`src/rtl/pipe_multiplier_if.sv`:
```
// pipe_multiplier_if: operand/result valid-ready bundle for pipe_multiplier
interface pipe_multiplier_if #(
    parameter int BITSIZE = 16,
    parameter int CHW     = 2
);
    logic signed [BITSIZE-1:0] in1;
    logic signed [BITSIZE-1:0] in2;
    logic        [CHW-1:0]     in_ch;
    logic                      in_valid;
    logic                      in_ready;
    logic                      round_en;
    logic signed [BITSIZE-1:0] out;
    logic        [CHW-1:0]     out_ch;
    logic                      out_valid;
    logic                      out_ready;
    logic                      sat_flag;
    logic                      sat_clr;

    modport slave (
        input  in1, in2, in_ch, in_valid, round_en, out_ready, sat_clr,
        output in_ready, out, out_ch, out_valid, sat_flag
    );

    modport master (
        output in1, in2, in_ch, in_valid, round_en, out_ready, sat_clr,
        input  in_ready, out, out_ch, out_valid, sat_flag
    );
endinterface

```
`src/rtl/pipe_multiplier.sv`:
```
// pipe_multiplier: two-stage signed multiply, optional round-half-up, arithmetic right shift, valid/ready flow.
// Define PIPE_MULTIPLIER_SATURATE_EN to clamp out-of-range results and drive sticky sat_flag; otherwise results wrap.
module pipe_multiplier #(
    parameter int BITSIZE = 16,
    parameter int SHIFT   = BITSIZE,
    parameter int CHW     = 2
) (
    input logic              clk,
    input logic              rst,
    pipe_multiplier_if.slave bus
);
    localparam int W = 2 * BITSIZE + 1;
    localparam logic signed [W-1:0] HALF = W'(1) << (SHIFT - 1);

    logic                        w_adv;
    logic signed [2*BITSIZE-1:0] r_prod;
    logic        [CHW-1:0]       r_ch;
    logic                        r_rnd;
    logic                        r_s1_valid;
    logic signed [W-1:0]         w_sum;
    logic signed [W-1:0]         w_val;
    logic        [BITSIZE-1:0]   w_res;
    logic        [BITSIZE-1:0]   r_out;
    logic        [CHW-1:0]       r_out_ch;
    logic                        r_out_valid;

    // The whole pipe moves together: it only freezes when a result is waiting on downstream.
    assign w_adv        = bus.out_ready | ~r_out_valid;
    assign bus.in_ready = w_adv;

    // Rounding add is one bit wider than the product so it can never wrap.
    assign w_sum = W'(r_prod) + (r_rnd ? HALF : '0);
    assign w_val = w_sum >>> SHIFT;

`ifdef PIPE_MULTIPLIER_SATURATE_EN
    localparam logic signed [W-1:0] MAXV = (W'(1) << (BITSIZE - 1)) - W'(1);
    localparam logic signed [W-1:0] MINV = -(W'(1) << (BITSIZE - 1));

    logic w_hi;
    logic w_lo;
    logic w_sat;
    logic r_sat_flag;

    assign w_hi  = w_val > MAXV;
    assign w_lo  = w_val < MINV;
    assign w_sat = w_hi | w_lo;
    assign w_res = w_hi ? MAXV[BITSIZE-1:0] : w_lo ? MINV[BITSIZE-1:0] : w_val[BITSIZE-1:0];

    // Sticky overflow flag; a saturated result landing in S2 beats a simultaneous clear.
    always_ff @(posedge clk or posedge rst) begin
        if (rst)
            r_sat_flag <= 1'b0;
        else if (w_adv && r_s1_valid && w_sat)
            r_sat_flag <= 1'b1;
        else if (bus.sat_clr)
            r_sat_flag <= 1'b0;
    end

    assign bus.sat_flag = r_sat_flag;
`else
    logic w_unused;

    assign w_unused     = ^{w_val[W-1:BITSIZE], bus.sat_clr};
    assign w_res        = w_val[BITSIZE-1:0];
    assign bus.sat_flag = 1'b0;
`endif

    // S1: capture the full-precision product with its tag and rounding mode.
    always_ff @(posedge clk or posedge rst) begin
        if (rst) begin
            r_s1_valid <= 1'b0;
            r_prod     <= '0;
            r_ch       <= '0;
            r_rnd      <= 1'b0;
        end else if (w_adv) begin
            r_s1_valid <= bus.in_valid;
            r_prod     <= (2*BITSIZE)'(bus.in1) * (2*BITSIZE)'(bus.in2);
            r_ch       <= bus.in_ch;
            r_rnd      <= bus.round_en;
        end
    end

    // S2: present the shaped result; data/tag only change when a real result arrives.
    always_ff @(posedge clk or posedge rst) begin
        if (rst) begin
            r_out_valid <= 1'b0;
            r_out       <= '0;
            r_out_ch    <= '0;
        end else if (w_adv) begin
            r_out_valid <= r_s1_valid;
            if (r_s1_valid) begin
                r_out    <= w_res;
                r_out_ch <= r_ch;
            end
        end
    end

    assign bus.out       = r_out;
    assign bus.out_ch    = r_out_ch;
    assign bus.out_valid = r_out_valid;
endmodule

```
`src/flat_wrapper.sv`:
```
// flat-port wrapper written by rule: the top's interface ports become plain ports
module pipe_multiplier_flat 
#(
    parameter int BITSIZE = 16,
    parameter int SHIFT   = BITSIZE,
    parameter int CHW     = 2
)
  (clk, rst, bus_in1, bus_in2, bus_in_ch, bus_in_valid, bus_round_en, bus_out_ready, bus_sat_clr, bus_in_ready, bus_out, bus_out_ch, bus_out_valid, bus_sat_flag);
  pipe_multiplier_if #(.BITSIZE(BITSIZE), .CHW(CHW)) bus_i ();
  input logic clk;
  input logic rst;
  input wire logic [$bits(bus_i.in1)-1:0] bus_in1;
  input wire logic [$bits(bus_i.in2)-1:0] bus_in2;
  input wire logic [$bits(bus_i.in_ch)-1:0] bus_in_ch;
  input wire logic [$bits(bus_i.in_valid)-1:0] bus_in_valid;
  input wire logic [$bits(bus_i.round_en)-1:0] bus_round_en;
  input wire logic [$bits(bus_i.out_ready)-1:0] bus_out_ready;
  input wire logic [$bits(bus_i.sat_clr)-1:0] bus_sat_clr;
  output wire logic [$bits(bus_i.in_ready)-1:0] bus_in_ready;
  output wire logic [$bits(bus_i.out)-1:0] bus_out;
  output wire logic [$bits(bus_i.out_ch)-1:0] bus_out_ch;
  output wire logic [$bits(bus_i.out_valid)-1:0] bus_out_valid;
  output wire logic [$bits(bus_i.sat_flag)-1:0] bus_sat_flag;
  assign bus_i.in1 = bus_in1;
  assign bus_i.in2 = bus_in2;
  assign bus_i.in_ch = bus_in_ch;
  assign bus_i.in_valid = bus_in_valid;
  assign bus_i.round_en = bus_round_en;
  assign bus_i.out_ready = bus_out_ready;
  assign bus_i.sat_clr = bus_sat_clr;
  assign bus_in_ready = bus_i.in_ready;
  assign bus_out = bus_i.out;
  assign bus_out_ch = bus_i.out_ch;
  assign bus_out_valid = bus_i.out_valid;
  assign bus_sat_flag = bus_i.sat_flag;
  pipe_multiplier #(.BITSIZE(BITSIZE), .SHIFT(SHIFT), .CHW(CHW)) u_core (.clk(clk), .rst(rst), .bus(bus_i));
endmodule
```
`config.mk`:
```
export PLATFORM = asap7
export DESIGN_NAME = pipe_multiplier_flat
export DESIGN_NICKNAME = d
export VERILOG_FILES = /design/src/rtl/pipe_multiplier_if.sv /design/src/rtl/pipe_multiplier.sv /design/src/flat_wrapper.sv
export SDC_FILE = /design/constraint.sdc
export NUM_CORES = 1
export LEC_CHECK = 0
export ABC_CLOCK_PERIOD_IN_PS = 1340
export BUFFER_PORTS_ARGS = -buffer_cell BUFx2_ASAP7_75t_R
export CAP_MARGIN = 30
export CORE_MARGIN = 1.5
export CORE_UTILIZATION = 45
export CORNER = WC
export DETAILED_ROUTE_END_ITERATION = 7
export HOLD_SLACK_MARGIN = 15.0
export PLACE_DENSITY = 0.67
export RECOVER_POWER = 100
export SETUP_SLACK_MARGIN = 15.0
export SYNTH_ARGS = -nofsm -noshare
export SYNTH_HDL_FRONTEND = slang
export SYNTH_SLANG_ARGS = --single-unit
```
`constraint.sdc`:
```
# times in ps, capacitances in fF
create_clock -name clk -period 1340 [get_ports clk]
set_clock_uncertainty 20 [all_clocks]
set_input_delay 134 -clock clk [delete_from_list [all_inputs] [get_ports clk]]
set_output_delay 134 -clock clk [all_outputs]
set_load 3 [all_outputs]
```
## Word level (Yosys, flattened, before mapping)

Index checks and enable logic that the tools add are counted.

- Register bits: 55
- Output and inout port bits: 21
- Logic and storage cells: 13

- Multiply operators: 1
- Bitwise logic cells: 2
- Mux-type cells: 1
- Reduce and logical (&&, ||, !) cells: 1
- Add/subtract/negate cells: 1

Operators by type and width:

| operator | number |
|---|---|
| 32-bit by 16-bit adder with 32-bit output | 1 |
| 16-bit by 16-bit multiplier with 32-bit output | 1 |
| 16-bit 2-to-1 mux | 1 |
| 2-bit AND reduction | 1 |
| 1-bit NOT | 1 |
| 1-bit OR | 1 |

## Logic depth before layout (Yosys ltp)

Gate-level depths: netlist of the first run.

- Depth in word-level cells: 3
- Gate-level depth with buffers: 29
- Depth with buffers taken out: 26

## Worst setup path after synthesis of the first run

No wires, ideal clock.

- Kind: input -> register
- Start point: input bus_in2[5]
- End point: register u_core.r_prod[29]
- Data required time: 1,285.2 ps
- Slack: -104.8 ps
- Stages: 24
- Path buffers: 3
- Arrival time: 1,390.0 ps
- Cell sequence: BUFx4f -> BUFx2 -> BUFx2 -> AND2x2 -> FAx1 -> INVx1 -> FAx1 -> FAx1 -> FAx1 -> INVx1 -> FAx1 -> INVx1 -> FAx1 -> XOR2x2 -> AND2x2 -> AND4x1 -> NAND3x1 -> OA22x2 -> OA211x2 -> OA211x2 -> OR2x2 -> AOI221x1 -> OA21x2 -> OA31x2

- Word-level cells in the longest chain between the ends: 1

Ends and longest elaborated chain:

| what | line | RTL |
|---|---|---|
| start: declaration | flat_wrapper.sv:13 | `input wire logic [$bits(bus_i.in2)-1:0] bus_in2;` |
| 16-bit by 16-bit multiplier with 32-bit output | pipe_multiplier.sv:77 | `r_prod <= (2*BITSIZE)'(bus.in1) * (2*BITSIZE)'(bus.in2);` |
| end signal: assignment | pipe_multiplier.sv:77 |  |
| end: declaration | pipe_multiplier.sv:16 | `logic signed [2*BITSIZE-1:0] r_prod;` |

Every way passes these cells.
A chain may end at the register's enable or synchronous reset.

## Worst setup path in the final report of the first run

- Start point: input bus_in2[1]
- End point: register u_core.r_prod[31]

Same word-level chain as after synthesis.

==> results of run 1 <==
[metrics by stage]
stage               std cells  setup WS (ps)  hold WS (ps)
finish                   1863           50.1          60.7
global route             1863           3.70          54.7
CTS                      1859           24.8          59.2
detailed placement       1851          -64.8          63.0
global placement         1851          -48.4          62.7
floorplan                1605          -21.1          59.1
[cell usage after synthesis (all sizes together)]
cell,n
AND2,242
AND3,38
AND4,11
AND5,4
AO21,38
AO211,1
AO22,4
AO221,4
AO32,2
AOI21,15
AOI211,4
AOI221,2
BUF,85
DFFASRHQN,40
FA,228
INV,417
MAJ,41
NAND2,34
NAND3,4
NOR2,79
NOR3,6
OA21,28
OA211,13
OA22,1
OA31,5
OAI21,18
OAI22,3
OR2,28
OR3,27
OR4,10
OR5,5
TIEHI,1
TIELO,1
XNOR2,63
XOR2,64
[cell families after synthesis]
kind of cell / Yosys count
compound gates: 138
xor+xnor: 127
fa+ha+maj: 269
buf+inv: 502
flops: 40
other cells: 2
simple gates: 488
[state kept, by name (all words and copies together), names as in the netlist]
register / count
u_core.r_s1_valid: 1
u_core.bus.out_valid: 1
u_core.r_ch: 2
u_core.r_prod: 17
u_core.bus.out_ch: 2
u_core.r_rnd: 1
u_core.bus.out: 16
[worst reg2reg max path: cells and delay by family (launching register included)]
family	cells	stage delay, ps
compound gates	1	27
xor+xnor	1	53
flops	1	108
simple gates	8	507
[final timing paths]
path,to,slack (ps),cells after the start
max,u_core.r_prod[31],50,24
min,u_core.r_s1_valid,61,2
max reg2reg,u_core.bus.out[15],598,10
min reg2reg,u_core.bus.out[8],62,1
max in group asynchronous,u_core.bus.out[13],1042,2
min in group asynchronous,u_core.bus.out_ch[1],170,2
[layout make-up]
| class | count | area, um2 |
|---|---|---|
| well taps | 144 | 4.20 |
| clock inverters | 1 | 0.0875 |
| fillers | 2041 | 192 |
| tie cells | 41 | 1.79 |
| clock buffers | 7 | 0.758 |
| multi-input cells | 1022 | 133 |
| repair buffers | 191 | 15.1 |
| flip-flops and latches | 40 | 15.2 |
| inverters | 417 | 18.3 |
[timing repair]
item,4_1_cts,5_1_grt
gates resized for setup,0,20
setup buffers,0,4
setup endpoints to repair,0,10
[per-layer routing]
metal  wire, um  vias up  global-route usage (%)
M3         1570      647                    15.6
M6            0        0                       0
M2         1240     6731                    20.2
M5           26        0                   0.582
M7            0        -                       0
M4          297       35                    1.28
M1            -     4376                       -
==> results.json, run 1 <==
{
  "die_area_um2": 509,
  "path_clk_slew_ps": 34,
  "cts_tree": "built",
  "placed_area_um2": 187,
  "max_cap_viol_count": 0,
  "syn_avg_cell_area_um2": 0.110,
  "grt-ovfl-total": 0,
  "startpoint": "bus_in2[1]",
  "crit_slowest_cell": "FAx1",
  "fmax_ghz": 0.775,
  "fin_area_um2": 188,
  "diodes": 0,
  "cp_num_buf_inv": 4,
  "numCtsBuffers": 5,
  "routedWlPerCell_um": 1.68,
  "cp_cell_sequence": "BUFx3 > BUFx2 > BUFx2 > AND2x2 > FAx1 > XNOR2x2 > XNOR2x2 > AND3x1 > FAx1 > OR2x2 > AO21x1 > NAND2x1 > FAx1 > INVx1 > OR3x1 > AO22x1 > AND5x1 > OA211x2 > OAI21x1 > AO221x2 > AOI211x1 > OA21x2 > OR4x1 > OA211x2",
  "die_w_um": 22.6,
  "cp_max_fo": 9,
  "grt_pass1_wl_um": 5400,
  "drt-pass1-iter-count": 4,
  "synth.top_cell.area_share_pct": 27.0,
  "worst_setup_path_end_kind": "flip-flop",
  "hold_class": "primary input to flip-flop",
  "gp_congestion": 0.546,
  "worst_pin_slew_ps": 510,
  "max_slew_margin_pct": -59.3,
  "antenna_left": 0,
  "cts_hold_buf": 0,
  "rsz0062_at_grt": "true",
  "hold_viol": 0,
  "synth-seq-cells": 40,
  "netlist_area_um2": 172,
  "drive_above_1_share_pct": 40.0,
  "fin_nets": 1986,
  "synthSimpleGateAreaFrac_pct": 25.6,
  "routed_wl_um": 3140,
  "period_minus_slack_ps": 1290,
  "layout_commonest_cell": "INVx1",
  "synth_cells": 1566,
  "cts_buffer_depth": 2,
  "worstPathArrival_ps": 1343,
  "critPathTopFamily": "compound AO/OA/AOI/OAI gates",
  "rows": 72,
  "critPathLaunchType": "primary input",
  "yosysWarnings": 1,
  "synth_area_leaders": "FAx1 (27%), AND2x2 (12%), INVx1 (11%)",
  "hp-start": "bus_in_valid",
  "finalSetupTns_ps": 0,
  "drc": 0,
  "yosys.cell_types.count": 40,
  "grt_max_degree": 41,
  "dpl.hpwl_um": 2810,
  "drt-initial-drc-count": 278,
  "clk_latency_ps": 81,
  "track_usage_pct": 7.76,
  "cts_num_sinks": 40,
  "synth_xor_area_share_pct": 11.8,
  "slowest_delay_ps": 98,
  "routed_via_density": 6.33,
  "synth_area_leader_cell": "FAx1",
  "synth_fa_ha_area_share_pct": 30.1,
  "pin_count": 61,
  "port_buffers": 58,
  "status": "finished, violations left",
  "path_class": "primary input to flip-flop",
  "first_global_vias": 11100,
  "synth_compound_area_share_pct": 9.24,
  "slew_viol_final": 73,
  "die_h_um": 22.6,
  "start_util_pct": 45.3,
  "setup-violations-final": 0,
  "cp.required_ps": 1393,
  "htree_levels": 2,
  "finalCoreUtilization_pct": 49.5,
  "synth.yosys.seq_area_share_pct": 8.80,
  "clockRootBuffer": "BUFx4",
  "core_um2": 380,
  "areaGrowthSynthToFinish_pct": 9.16,
  "r2r_start": "u_core.r_rnd",
  "path_common_cell": "FAx1",
  "synth_comb_area_leader": "adder cells",
  "layout_common_cells": "INVx1 (415), AND2x2 (233), FAx1 (228)",
  "vias": 11800,
  "fin_crit_sh_pct": 96.3,
  "violations": "max-slew violations"
}
Power of run 1 is not shown: default switching activity piles up to over one toggle a cycle in this logic, so the estimate is an artifact.
==> run 2, diff against run 1 <==
--- a/config.mk
+++ b/config.mk
@@ -5,7 +5,7 @@
 export SDC_FILE = /design/constraint.sdc
 export NUM_CORES = 1
 export LEC_CHECK = 0
-export ABC_CLOCK_PERIOD_IN_PS = 1340
+export ABC_CLOCK_PERIOD_IN_PS = 1520
 export BUFFER_PORTS_ARGS = -buffer_cell BUFx2_ASAP7_75t_R
 export CAP_MARGIN = 30
 export CORE_MARGIN = 1.5
@@ -13,7 +13,7 @@
 export CORNER = WC
 export DETAILED_ROUTE_END_ITERATION = 7
 export HOLD_SLACK_MARGIN = 15.0
-export PLACE_DENSITY = 0.67
+export PLACE_DENSITY = 0.65
 export RECOVER_POWER = 100
 export SETUP_SLACK_MARGIN = 15.0
 export SYNTH_ARGS = -nofsm -noshare
==> constraint.sdc (replaced) <==
# times in ps, capacitances in fF
create_clock -name clk -period 1520 [get_ports clk]
set_clock_uncertainty 20 [all_clocks]
set_input_delay 152 -clock clk [delete_from_list [all_inputs] [get_ports clk]]
set_output_delay 152 -clock clk [all_outputs]
set_load 3 [all_outputs]
==> run 2 against run 1 <==
The run still ends with max-slew violations unresolved. Final cell count fell by 4.6%. Sequential share of layout area rose by 0.34 points. Die area did not move. Critical endpoint is now u_core.r_prod[30]. Critical path type unchanged. Global-route usage rose by 0.12 points. Routed wire length rose by 1.7%. Design area fell by 4.1%. Critical path depth fell by 1. Utilization fell by 2.0 points. Register-to-register slack improved by 180 ps. Clock-buffer cell count fell by 1. Via count fell by 2.1%. Worst setup slack improved by 55 ps. Highest routed layer unchanged.
==> results.json, run 2 (synthesis gave the netlist of run 1 again) <==
{
  "status": "finished, violations left",
  "violations": "max-slew violations",
  "cts_tree": "built",
  "layout_common_cells": "INVx1 (417), AND2x2 (240), FAx1 (228)",
  "clk_latency_ps": 82,
  "fmax_ghz": 0.707,
  "cts_num_sinks": 40,
  "crit_slowest_cell": "FAx1",
  "wl_m3_um": 1550,
  "cts_hold_buf": 0,
  "first_global_vias": 11000,
  "fin_crit_sh_pct": 93.1,
  "placed_cells": 1769,
  "path_clk_slew_ps": 38,
  "worst_setup_path_end_kind": "flip-flop",
  "fin_nets": 1900,
  "worst_pin_slew_ps": 500,
  "die_area_um2": 509,
  "drt-initial-drc-count": 273,
  "fillers": 2075,
  "worstPathArrival_ps": 1445,
  "layout_setup_ws_ps": 105,
  "slew_viol_final": 73,
  "routed_wl_um": 3190,
  "die_w_um": 22.6,
  "routedWlPerCell_um": 1.80,
  "path_common_cell": "FAx1",
  "cp_max_fo": 9,
  "cp.required_ps": 1549,
  "dpl_worst_slack_ps": 6.73,
  "layout_commonest_cell": "INVx1",
  "grt_max_degree": 41,
  "grt_pass1_wl_um": 5400,
  "die_h_um": 22.6,
  "pin_count": 61,
  "slowest_delay_ps": 119,
  "finalCoreUtilization_pct": 47.5,
  "path_class": "primary input to flip-flop",
  "cts-resized-gates": 0,
  "largest_reg_flops": 17,
  "period_minus_slack_ps": 1415,
  "stdcell_count": 1777,
  "htree_levels": 2,
  "regMostFlops": "u_core.r_prod",
  "max_slew_margin_pct": -56.3,
  "gp_congestion": 0.543,
  "vias": 11500,
  "rsz0062_at_grt": "false",
  "drc": 0,
  "routed_via_density": 6.50,
  "hold_class": "flip-flop to flip-flop",
  "cp_cell_sequence": "BUFx2 > AND2x2 > FAx1 > INVx1 > FAx1 > FAx1 > FAx1 > INVx1 > FAx1 > INVx1 > FAx1 > XOR2x2 > AND2x2 > AND4x1 > NAND3x1 > OA22x2 > OA211x2 > OA211x2 > OR2x2 > AOI221x1 > BUFx2 > NOR2x1 > AOI211x1",
  "multiInputGateArea_um2": 132,
  "numCtsBuffers": 5,
  "dpl.hpwl_um": 2740,
  "critPathTopFamily": "adder cells",
  "seq_area_um2": 15.2,
  "clockRootBuffer": "BUFx4",
  "cts_setup_buffers": 0,
  "start_util_pct": 45.3,
  "m2Wirelength_um": 1280,
  "areaGrowthSynthToFinish_pct": 4.72,
  "drt-pass1-iter-count": 4,
  "max_cap_viol_count": 0,
  "track_usage_pct": 7.89,
  "core_um2": 380,
  "diodes": 0,
  "setup-violations-final": 0,
  "port_buffers": 58,
  "drive_above_1_share_pct": 36.7,
  "cts_buffer_depth": 2,
  "finalSetupTns_ps": 0,
  "grt-ovfl-total": 0,
  "critPathLaunchType": "primary input",
  "cp_num_buf_inv": 5,
  "wl_m4_um": 283,
  "antenna_left": 0,
  "rows": 72,
  "hold_viol": 0
}
run 2: metrics by stage:
stage / hold WS (ps) / area, um2
floorplan: 59.1 / 174
global placement: 62.5 / 180
detailed placement: 63.7 / 180
CTS: 63.2 / 181
global route: 65.5 / 180
finish: 62.5 / 180
run 2: final timing paths:
kind,cells past startpoint,startpoint,slack (ps),end
min reg2reg,1,u_core.bus.out[8],62,u_core.bus.out[8]
max reg2reg,10,u_core.r_rnd,778,u_core.bus.out[15]
max in group asynchronous,2,rst,1209,u_core.r_prod[28]
max,23,bus_in1[11],105,u_core.r_prod[30]
min in group asynchronous,2,rst,183,u_core.bus.out_ch[1]
min,1,u_core.bus.out[8],62,u_core.bus.out[8]
run 2: routing by layer:
layer  up-vias  GRT usage (%)  part of all wire, %
M1        4205              -                    -
M2        6688           20.2                   40
M3         609           15.7                   49
M4          41           1.20                  8.9
M5           0           1.20                  2.3
M6           0              0                    0
M7           -              0                    0
run 2: worst reg2reg max path, stage by stage (launching register included):
cell and delay [ps]:
DFFASRHQNx1 110, OR3x1 69, OR3x1 64, OR3x1 63
OR3x1 59, OR3x1 63, OR3x1 64, OR3x1 66
OR3x1 57, XOR2x2 53, AO21x1 27
run 2: area by class of cell:
type,count,share of cell area [%]
clock inverters,2,0.0889
repair buffers,105,4.36
clock buffers,6,0.396
inverters,417,10.1
flip-flops and latches,40,8.40
tie cells,41,0.994
multi-input cells,1022,73.3
well taps,144,2.33
Power of run 2 is left out for the same reason.
==> run 3, diff against run 2 <==
--- a/config.mk
+++ b/config.mk
@@ -8,12 +8,14 @@
 export ABC_CLOCK_PERIOD_IN_PS = 1520
 export BUFFER_PORTS_ARGS = -buffer_cell BUFx2_ASAP7_75t_R
 export CAP_MARGIN = 30
+export CELL_PAD_IN_SITES_DETAIL_PLACEMENT = 0
+export CELL_PAD_IN_SITES_GLOBAL_PLACEMENT = 1
 export CORE_MARGIN = 1.5
 export CORE_UTILIZATION = 45
 export CORNER = WC
 export DETAILED_ROUTE_END_ITERATION = 7
 export HOLD_SLACK_MARGIN = 15.0
-export PLACE_DENSITY = 0.65
+export PLACE_DENSITY = 0.79
 export RECOVER_POWER = 100
 export SETUP_SLACK_MARGIN = 15.0
 export SYNTH_ARGS = -nofsm -noshare
==> constraint.sdc (replaced) <==
# times in ps, capacitances in fF
create_clock -name clk -period 1520 [get_ports clk]
set_clock_uncertainty 20 [all_clocks]
set_input_delay 304 -clock clk [delete_from_list [all_inputs] [get_ports clk]]
set_output_delay 304 -clock clk [all_outputs]
set_load 3 [all_outputs]
==> run 3 against run 2 <==
Routed wire length shrank 2.3%. The run still ends with max-slew violations unresolved. Fmax shrank 3.8%. Utilization grew 2.0 points. Highest routed layer unchanged. Register-to-register slack is essentially flat. Largest cell class unchanged. Die area is the same. Worst setup slack lost 55 ps. Via count grew 0.52%.
==> results.json, run 3 (synthesis gave the netlist of run 1 again) <==
{
  "routed_wl_um": 3120,
  "cts_tree": "built",
  "grt.busiest_layer": "M2",
  "drt-pass1-iter-count": 4,
  "drc": 0,
  "clockRootBuffer": "BUFx4",
  "cp.depth": 23,
  "pin_count": 61,
  "dpl.hpwl_um": 2840,
  "crit_slowest_cell": "FAx1",
  "r2r_cells": 10,
  "status": "finished, violations left",
  "port_buffers": 58,
  "cp.required_ps": 1550,
  "largest_reg_flops": 17,
  "use_m2_pct": 20.0,
  "grt_max_degree": 41,
  "path_common_cell": "FAx1",
  "fin_crit_sh_pct": 96.7,
  "drive_above_1_share_pct": 39.7,
  "worst_setup_path_end_kind": "flip-flop",
  "routed_via_density": 6.26,
  "clk_latency_ps": 80,
  "areaGrowthSynthToFinish_pct": 9.09,
  "slowest_delay_ps": 125,
  "r2r_start": "u_core.r_prod[15]",
  "track_usage_pct": 7.72,
  "die_area_um2": 509,
  "max_slew_margin_pct": -57.9,
  "die_h_um": 22.6,
  "rsz0062_at_grt": "true",
  "die_w_um": 22.6,
  "critPathLaunchType": "primary input",
  "gp_congestion": 0.566,
  "violations": "max-slew violations",
  "hold_viol": 0,
  "endpoint": "u_core.r_prod[28]",
  "numCtsBuffers": 5,
  "r2r-end": "u_core.bus.out[15]",
  "regMostFlops": "u_core.r_prod",
  "path_class": "primary input to flip-flop",
  "holdWs_ps": 61.8,
  "multiInputGateArea_um2": 133,
  "cp_max_fo": 3,
  "layout_common_cells": "INVx1 (414), AND2x2 (230), FAx1 (228)",
  "cts_buffer_depth": 2,
  "antenna_left": 0,
  "startpoint": "bus_in2[3]",
  "seq_area_um2": 15.2,
  "slew_viol_final": 41,
  "rows": 72,
  "start_util_pct": 45.3,
  "grt-ovfl-total": 0,
  "path_clk_slew_ps": 33,
  "drt-initial-drc-count": 258,
  "fillers": 2067,
  "reg2reg_slack_ps": 777,
  "finalSetupTns_ps": 0,
  "core_um2": 380,
  "cts_num_sinks": 40,
  "vias": 11600,
  "critPathTopFamily": "adder cells",
  "diodes": 0,
  "fin_nets": 1976,
  "use_m3_pct": 15.6,
  "period_minus_slack_ps": 1471,
  "htree_levels": 2,
  "worst_pin_slew_ps": 505,
  "fmax_ghz": 0.680,
  "routedWlPerCell_um": 1.68,
  "worstPathArrival_ps": 1501,
  "layout_commonest_cell": "INVx1",
  "hold_class": "flip-flop to flip-flop",
  "m4_usage_pct": 1.00,
  "grt_pass1_wl_um": 5370,
  "setup-violations-final": 0,
  "first_global_vias": 11200,
  "cp_cell_sequence": "BUFx12f > AND2x4 > FAx1 > INVx1 > FAx1 > FAx1 > FAx1 > INVx1 > FAx1 > INVx1 > FAx1 > XOR2x2 > AND2x4 > AND4x1 > NAND3x1 > OA22x2 > OA211x2 > OA211x2 > BUFx3 > OAI21x1 > AO21x1 > XOR2x2 > AO21x1",
  "max_cap_viol_count": 0,
  "cp_num_buf_inv": 5
}
-- run 3: area by class of cell --
| class | instances | area share [%] |
|---|---|---|
| sequential | 40 | 8.07 |
| multi-input combinational | 1022 | 70.7 |
| inverter | 417 | 9.73 |
| clock buffer | 8 | 0.442 |
| timing repair buffer | 181 | 7.88 |
| tap | 144 | 2.23 |
| tie | 41 | 0.954 |
-- run 3: stage by stage --
step                      setup WS, ps  util [%]  area [um2]  instances
final                             49.5      49.5         188       1853
after detailed placement         -54.0      48.9         186       1841
after floorplan                  -11.1         -         177       1605
after global placement           -34.8      48.9         186       1841
after global routing             -7.64      49.5         188       1853
after CTS                         35.3      49.1         187       1849
-- run 3: repair_timing --
| item | 4_1_cts | 5_1_grt |
|---|---|---|
| setup buffers | 0 | 4 |
| hold buffers | 0 | 0 |
| setup endpoints to repair | 0 | 8 |
| gates resized for setup | 0 | 27 |
-- run 3: worst min path at each step --
stage,start,endpoint,slack [ps],cells past startpoint
after floorplan,u_core.bus.out[4],u_core.bus.out[4],59,1
after global placement,u_core.bus.out[0],u_core.bus.out[0],63,1
after detailed placement,u_core.bus.out[2],u_core.bus.out[2],63,1
after CTS,u_core.bus.out[2],u_core.bus.out[2],62,1
after global routing,u_core.bus.out[12],u_core.bus.out[12],65,1
final,u_core.bus.out[2],u_core.bus.out[2],62,1
-- run 3: metal layers --
layer  wire, um  share of wire (%)
M4          263                8.4
M3         1540                 49
M7            0                  0
M5           39                1.3
M6            0                  0
M2         1270                 41
Power of run 3 is left out for the same reason.
